===== config.mk =====
export PLATFORM = asap7
export DESIGN_NAME = systolic_row_feeder
export DESIGN_NICKNAME = d
export VERILOG_FILES = /design/src/rtl/systolic_row_feeder_pkg.sv /design/src/rtl/systolic_row_feeder_skew_lane.sv /design/src/rtl/systolic_row_feeder.sv
export SDC_FILE = /design/constraint.sdc
export NUM_CORES = 1
export LEC_CHECK = 0
export BUFFER_PORTS_ARGS = -buffer_cell BUFx3_ASAP7_75t_R
export CAP_MARGIN = 0
export CORE_MARGIN = 1.5
export CORE_UTILIZATION = 62
export CORNER = BC
export DETAILED_ROUTE_END_ITERATION = 8
export PLACE_DENSITY = 0.87
export SYNTH_ARGS = -nofsm -noshare
export SYNTH_HDL_FRONTEND = slang
export SYNTH_SLANG_ARGS = --single-unit
export TNS_END_PERCENT = 10

===== constraint.sdc =====
# times in ps, capacitances in fF
create_clock -name clk -period 365 [get_ports clk]
set_input_delay 36.5 -clock clk [delete_from_list [all_inputs] [get_ports clk]]
set_output_delay 36.5 -clock clk [all_outputs]
set_load 2 [all_outputs]

===== src/rtl/systolic_row_feeder_pkg.sv =====
// Shared types and helpers for the systolic row feeder.
// Holds the FSM state encoding, the default word width and a constant clog2.
package systolic_row_feeder_pkg;

    localparam int DATA_WIDTH_DEF = 32;

    typedef enum logic [1:0] {
        ST_IDLE   = 2'd0,
        ST_STREAM = 2'd1,
        ST_FLUSH  = 2'd2
    } state_t;

    function automatic int clog2(input int n);
        int r;
        r = 0;
        while ((1 << r) < n) begin
            r = r + 1;
        end
        return r;
    endfunction

endpackage


===== src/rtl/systolic_row_feeder_skew_lane.sv =====
// One lane of the skew: a (DELAY+1)-deep data/valid shift register with enable.
// The word entering on d appears on q after DELAY+1 enabled cycles.
module skew_lane #(
    parameter int DATA_WIDTH = 32,
    parameter int DELAY      = 0
) (
    input  logic                  clk,
    input  logic                  rst,
    input  logic                  en,
    input  logic [DATA_WIDTH-1:0] d,
    input  logic                  v_in,
    output logic [DATA_WIDTH-1:0] q,
    output logic                  v_out
);

    logic [DATA_WIDTH-1:0] data_sr [DELAY+1];
    logic [DELAY:0]        valid_sr;

    always_ff @(posedge clk or negedge rst) begin
        if (!rst) begin
            for (int k = 0; k <= DELAY; k++) begin
                data_sr[k] <= '0;
            end
            valid_sr <= '0;
        end else if (en) begin
            data_sr[0]  <= d;
            valid_sr[0] <= v_in;
            for (int k = 1; k <= DELAY; k++) begin
                data_sr[k]  <= data_sr[k-1];
                valid_sr[k] <= valid_sr[k-1];
            end
        end
    end

    assign q     = data_sr[DELAY];
    assign v_out = valid_sr[DELAY];

endmodule


===== src/rtl/systolic_row_feeder.sv =====
// Feeds row vectors into the systolic array as a skewed wavefront (lane i delayed by i advances).
// After the last vector of a block, LANES-1 bubbles drain the skew before new input is taken.
module systolic_row_feeder
    import systolic_row_feeder_pkg::*;
#(
    parameter int DATA_WIDTH = DATA_WIDTH_DEF,
    parameter int LANES      = 4,
    parameter int CNT_W      = 16
) (
    input  logic                        clk,
    input  logic                        rst,
    input  logic [LANES*DATA_WIDTH-1:0] in_vec,
    input  logic                        in_stb,
    input  logic                        in_last,
    output logic                        in_ack,
    input  logic                        arr_ack,
    output logic [LANES*DATA_WIDTH-1:0] lane_data,
    output logic [LANES-1:0]            lane_stb,
    output logic                        out_last,
    output logic                        busy,
    output logic [CNT_W-1:0]            vec_cnt,
    output logic [1:0]                  state
);

    localparam int              FC_W    = clog2(LANES);
    localparam logic [FC_W-1:0] FC_LAST = FC_W'(LANES - 2);

    // Handshake: a vector moves when in_stb && in_ack; the array takes one
    // wavefront step whenever arr_ack is high and the feeder advances.
    state_t          state_q;
    state_t          state_d;
    logic            accept;
    logic            bubble;
    logic            adv;
    logic            flush_done;
    logic [FC_W-1:0] flush_cnt;
    logic [LANES-1:0] last_sr;

    assign accept     = in_stb && in_ack;
    assign bubble     = (state_q == ST_FLUSH) && arr_ack;
    assign adv        = accept || bubble;
    assign flush_done = bubble && (flush_cnt == FC_LAST);

    always_ff @(posedge clk or negedge rst) begin
        if (!rst) begin
            state_q <= ST_IDLE;
        end else begin
            state_q <= state_d;
        end
    end

    always_comb begin
        state_d = state_q;
        case (state_q)
            ST_IDLE: begin
                if (accept) begin
                    state_d = in_last ? ST_FLUSH : ST_STREAM;
                end
            end
            ST_STREAM: begin
                if (accept && in_last) begin
                    state_d = ST_FLUSH;
                end
            end
            ST_FLUSH: begin
                if (flush_done) begin
                    state_d = ST_IDLE;
                end
            end
            default: state_d = ST_IDLE;
        endcase
    end

    always_comb begin
        in_ack = rst && arr_ack && (state_q != ST_FLUSH);
        busy   = (state_q != ST_IDLE);
        state  = state_q;
    end

    always_ff @(posedge clk or negedge rst) begin
        if (!rst) begin
            flush_cnt <= '0;
        end else if (bubble) begin
            flush_cnt <= flush_done ? '0 : flush_cnt + 1'b1;
        end
    end

    // Last tag travels with the final lane only, so it lines up with its element there.
    always_ff @(posedge clk or negedge rst) begin
        if (!rst) begin
            last_sr <= '0;
        end else if (adv) begin
            last_sr <= {last_sr[LANES-2:0], accept && in_last};
        end
    end

    assign out_last = last_sr[LANES-1] && lane_stb[LANES-1];

    always_ff @(posedge clk or negedge rst) begin
        if (!rst) begin
            vec_cnt <= '0;
        end else if (accept) begin
            vec_cnt <= (state_q == ST_IDLE) ? CNT_W'(1) : vec_cnt + 1'b1;
        end
    end

    for (genvar i = 0; i < LANES; i++) begin : g_lane
        skew_lane #(
            .DATA_WIDTH (DATA_WIDTH),
            .DELAY      (i)
        ) u_lane (
            .clk   (clk),
            .rst   (rst),
            .en    (adv),
            .d     (accept ? in_vec[i*DATA_WIDTH +: DATA_WIDTH] : '0),
            .v_in  (accept),
            .q     (lane_data[i*DATA_WIDTH +: DATA_WIDTH]),
            .v_out (lane_stb[i])
        );
    end

endmodule

==> flow_metrics.env <==
export IMPL_status="completed"
export IMPL_grt_pass1_vias=16220
export IMPL_fin_util_pct=81.01
export IMPL_drt_iter0_drc=648
export IMPL_cp_end_kind="register"
export IMPL_criticalPathCategory="register to register"
export IMPL_cts_sinks=348
export IMPL_route_vias_total=17810
export IMPL_place_area_sq_um=262.7
export IMPL_power_density_nw_per_um2=22700
export IMPL_holdCritPathClass="primary input to asynchronous set/reset pin"
export IMPL_syn_inst=1458
export IMPL_synth_xor_area_share_pct=0
export IMPL_grt_total_usage_pct=13.30
export IMPL_grt_pass1_wl_mm=8.882
export IMPL_p_total_mw=6.834
export IMPL_drt_first_pass_iters=5
export IMPL_synth_top_cells_by_area="DFFASRHQNx1 (57%), AOI21x1 (10%), AND3x1 (9.1%)"
export IMPL_clock_path_buffers=3
export IMPL_clk_pin_slew_ps=12
export IMPL_grt_max_degree=128
export IMPL_synth_seq_cells=348
export IMPL_design_area_sq_um=301.1
export IMPL_cts_tree="done"
export IMPL_core_area_sq_um=371.6
export IMPL_synthDistinctLibCells=32
export IMPL_wl_per_cell_um=2.274
export IMPL_worstPathMaxFanout=104
export IMPL_synth_comb_area_leader="compound AO/OA/AOI/OAI gates"
export IMPL_fin_setup_tns_ps=0
export IMPL_nNetsFinal=2462
export IMPL_ctsHoldBuffers=368
export IMPL_p_leak_nw=149.2
export IMPL_vias_per_cell=7.123
export IMPL_initial_utilization_pct=62.83
export IMPL_gp_congestion=0.5586
export IMPL_clock_latency_ps=74
export IMPL_top_level_ports=286
export IMPL_fp_dieH_um=22.41
export IMPL_synth_top_area_share_pct=56.50
export IMPL_cts_resized_gates=0
export IMPL_syn_to_final_growth_pct=28.94
export IMPL_slew_violations=0
export IMPL_htreeDepth=2
export IMPL_dpl_cell_count=2040
export IMPL_period_needed_ps=295.6
export IMPL_die_area_sq_um=502.0
export IMPL_fin_ws_ps=69.44
export IMPL_setup_viol=0
export IMPL_antenna_cells=0
export IMPL_ys_seq_area_share_pct=56.50
export IMPL_r2r_start="state[0]"
export IMPL_synth_warning_count=1
export IMPL_skew_ps=5.645
export IMPL_stdcell_count=2501
export IMPL_cp_required_ps=421
export IMPL_root_buffer="BUFx4"
export IMPL_finalCritPeriodShare_pct=80.97
export IMPL_rows=71
export IMPL_dpl_hpwl_mm=3.108
export IMPL_wl_mm=5.687
export IMPL_synth_area_sq_um=233.5
export IMPL_drive_gt1_share_pct=37.90
export IMPL_drc=0
export IMPL_postCtsSetupBuffers=0
export IMPL_synth_simple_area_share_pct=10.86
export IMPL_yosysTopAreaCell="DFFASRHQNx1"
export IMPL_worstSetupStartpointType="register"
export IMPL_peakVddDrop_mv=6.112
export IMPL_whs_ps=6.422
export IMPL_cts_buffers=40
export IMPL_synth_area_per_cell_sq_um=0.1601
export IMPL_slew_headroom_pct=29.31
export IMPL_tightestPinTransition_ps=226.2
export IMPL_grt_ovfl_total=0
export IMPL_grt_setup_unrepaired="no"
export IMPL_fmax_mhz=3383
export IMPL_worst_ep_arrival_time_ps=352
export IMPL_drtAntennaViolNets=0
export IMPL_hold_viol=0
export IMPL_portBuffers=285
export IMPL_synth_adder_area_share_pct=0
export IMPL_max_cap_violations=0
export IMPL_preCtsSetupSlack_ps=85.02
export IMPL_crit_start="state[0]"
export IMPL_die_w_um=22.41
export IMPL_synth_compound_area_share_pct=21.94
[metal layers]
layer  GRT usage (%)  up-vias  wire length [um]
M6                 0        0                 0
M7                 0        -                 0
M5             3.512        0               244
M3             27.96     1818              2935
M4             4.193      253               826
M2             29.64     9571              1680
M1                 -     6172                 -
[layout make-up]
type	instances	area (sq um)
sequential	348	131.9
multi-input combinational	737	76.73
fill	1336	70.57
timing repair buffer	698	56.18
tie	348	15.22
clock buffer	68	9.710
inverter	156	6.867
tap	142	4.141
clock inverter	4	0.2916
[synth_stat cells, drive strengths merged]
cell type / instances
AO211: 1
OAI21: 98
OA21: 101
TIEHI: 1
OR3: 12
OR4: 3
OA31: 2
NOR3: 2
INV: 156
AND3: 243
AND5: 1
AO31: 6
DFFASRHQN: 348
OR2: 3
AO21: 38
BUF: 216
NOR2: 8
NAND2: 4
AND4: 2
AO32: 1
OA211: 3
AOI211: 1
OR5: 4
AND2: 3
AOI21: 201
[worst max-delay path, cell delays in order, from the launching register on]
cell and delay [ps]:
DFFASRHQNx1 61, INVx2 15, OR3x4 57, BUFx6f 30
AND3x1 39, AOI21x1 10
[cell families (layout without fill, tap and decap cells)]
family,Yosys count,in the layout
compound gates,452,452
simple gates,285,285
buf+inv,372,926
flops,348,348
other cells,1,348
[cell usage in the layout, fill, tap and decap left out, types with 6 or more instances in the layout]
master,Yosys,final
BUFx8,0,43
BUFx2,190,408
BUFx6f,3,12
TIEHIx1,1,348
BUFx3,12,296
AOI21x1,201,201
OA21x2,101,101
NOR2x1,8,8
DFFASRHQNx1,348,348
AO31x2,6,6
INVx1,154,154
OR3x1,12,11
AO21x1,38,38
OAI21x1,98,98
AND3x1,243,242
[path summary, 6_finish.rpt]
kind	end	slack (ps)	cells past startpoint
min	g_lane[3].u_lane.q[22]	6	3
max in group asynchronous	g_lane[1].u_lane.q[17]	276	3
min in group clk	state[1]	8	4
max	g_lane[3].u_lane.data_sr[56]	69	5
min reg2reg	g_lane[3].u_lane.data_sr[34]	35	1
max reg2reg	g_lane[3].u_lane.data_sr[56]	69	5
[sequential cells by signal (all words and copies together) (netlist names)]
name	count
flush_cnt	2
g_lane.u_lane.q	128
last_sr	4
state	2
g_lane.u_lane.valid_sr	4
g_lane.u_lane.data_sr	192
vec_cnt	16
[power breakdown]
group          internal [mW]  switching, mW
logic                   1.43           1.20
registers               2.46          0.569
clock network          0.658          0.512
total                   4.55           2.28
(Power assumes the default switching activity.)
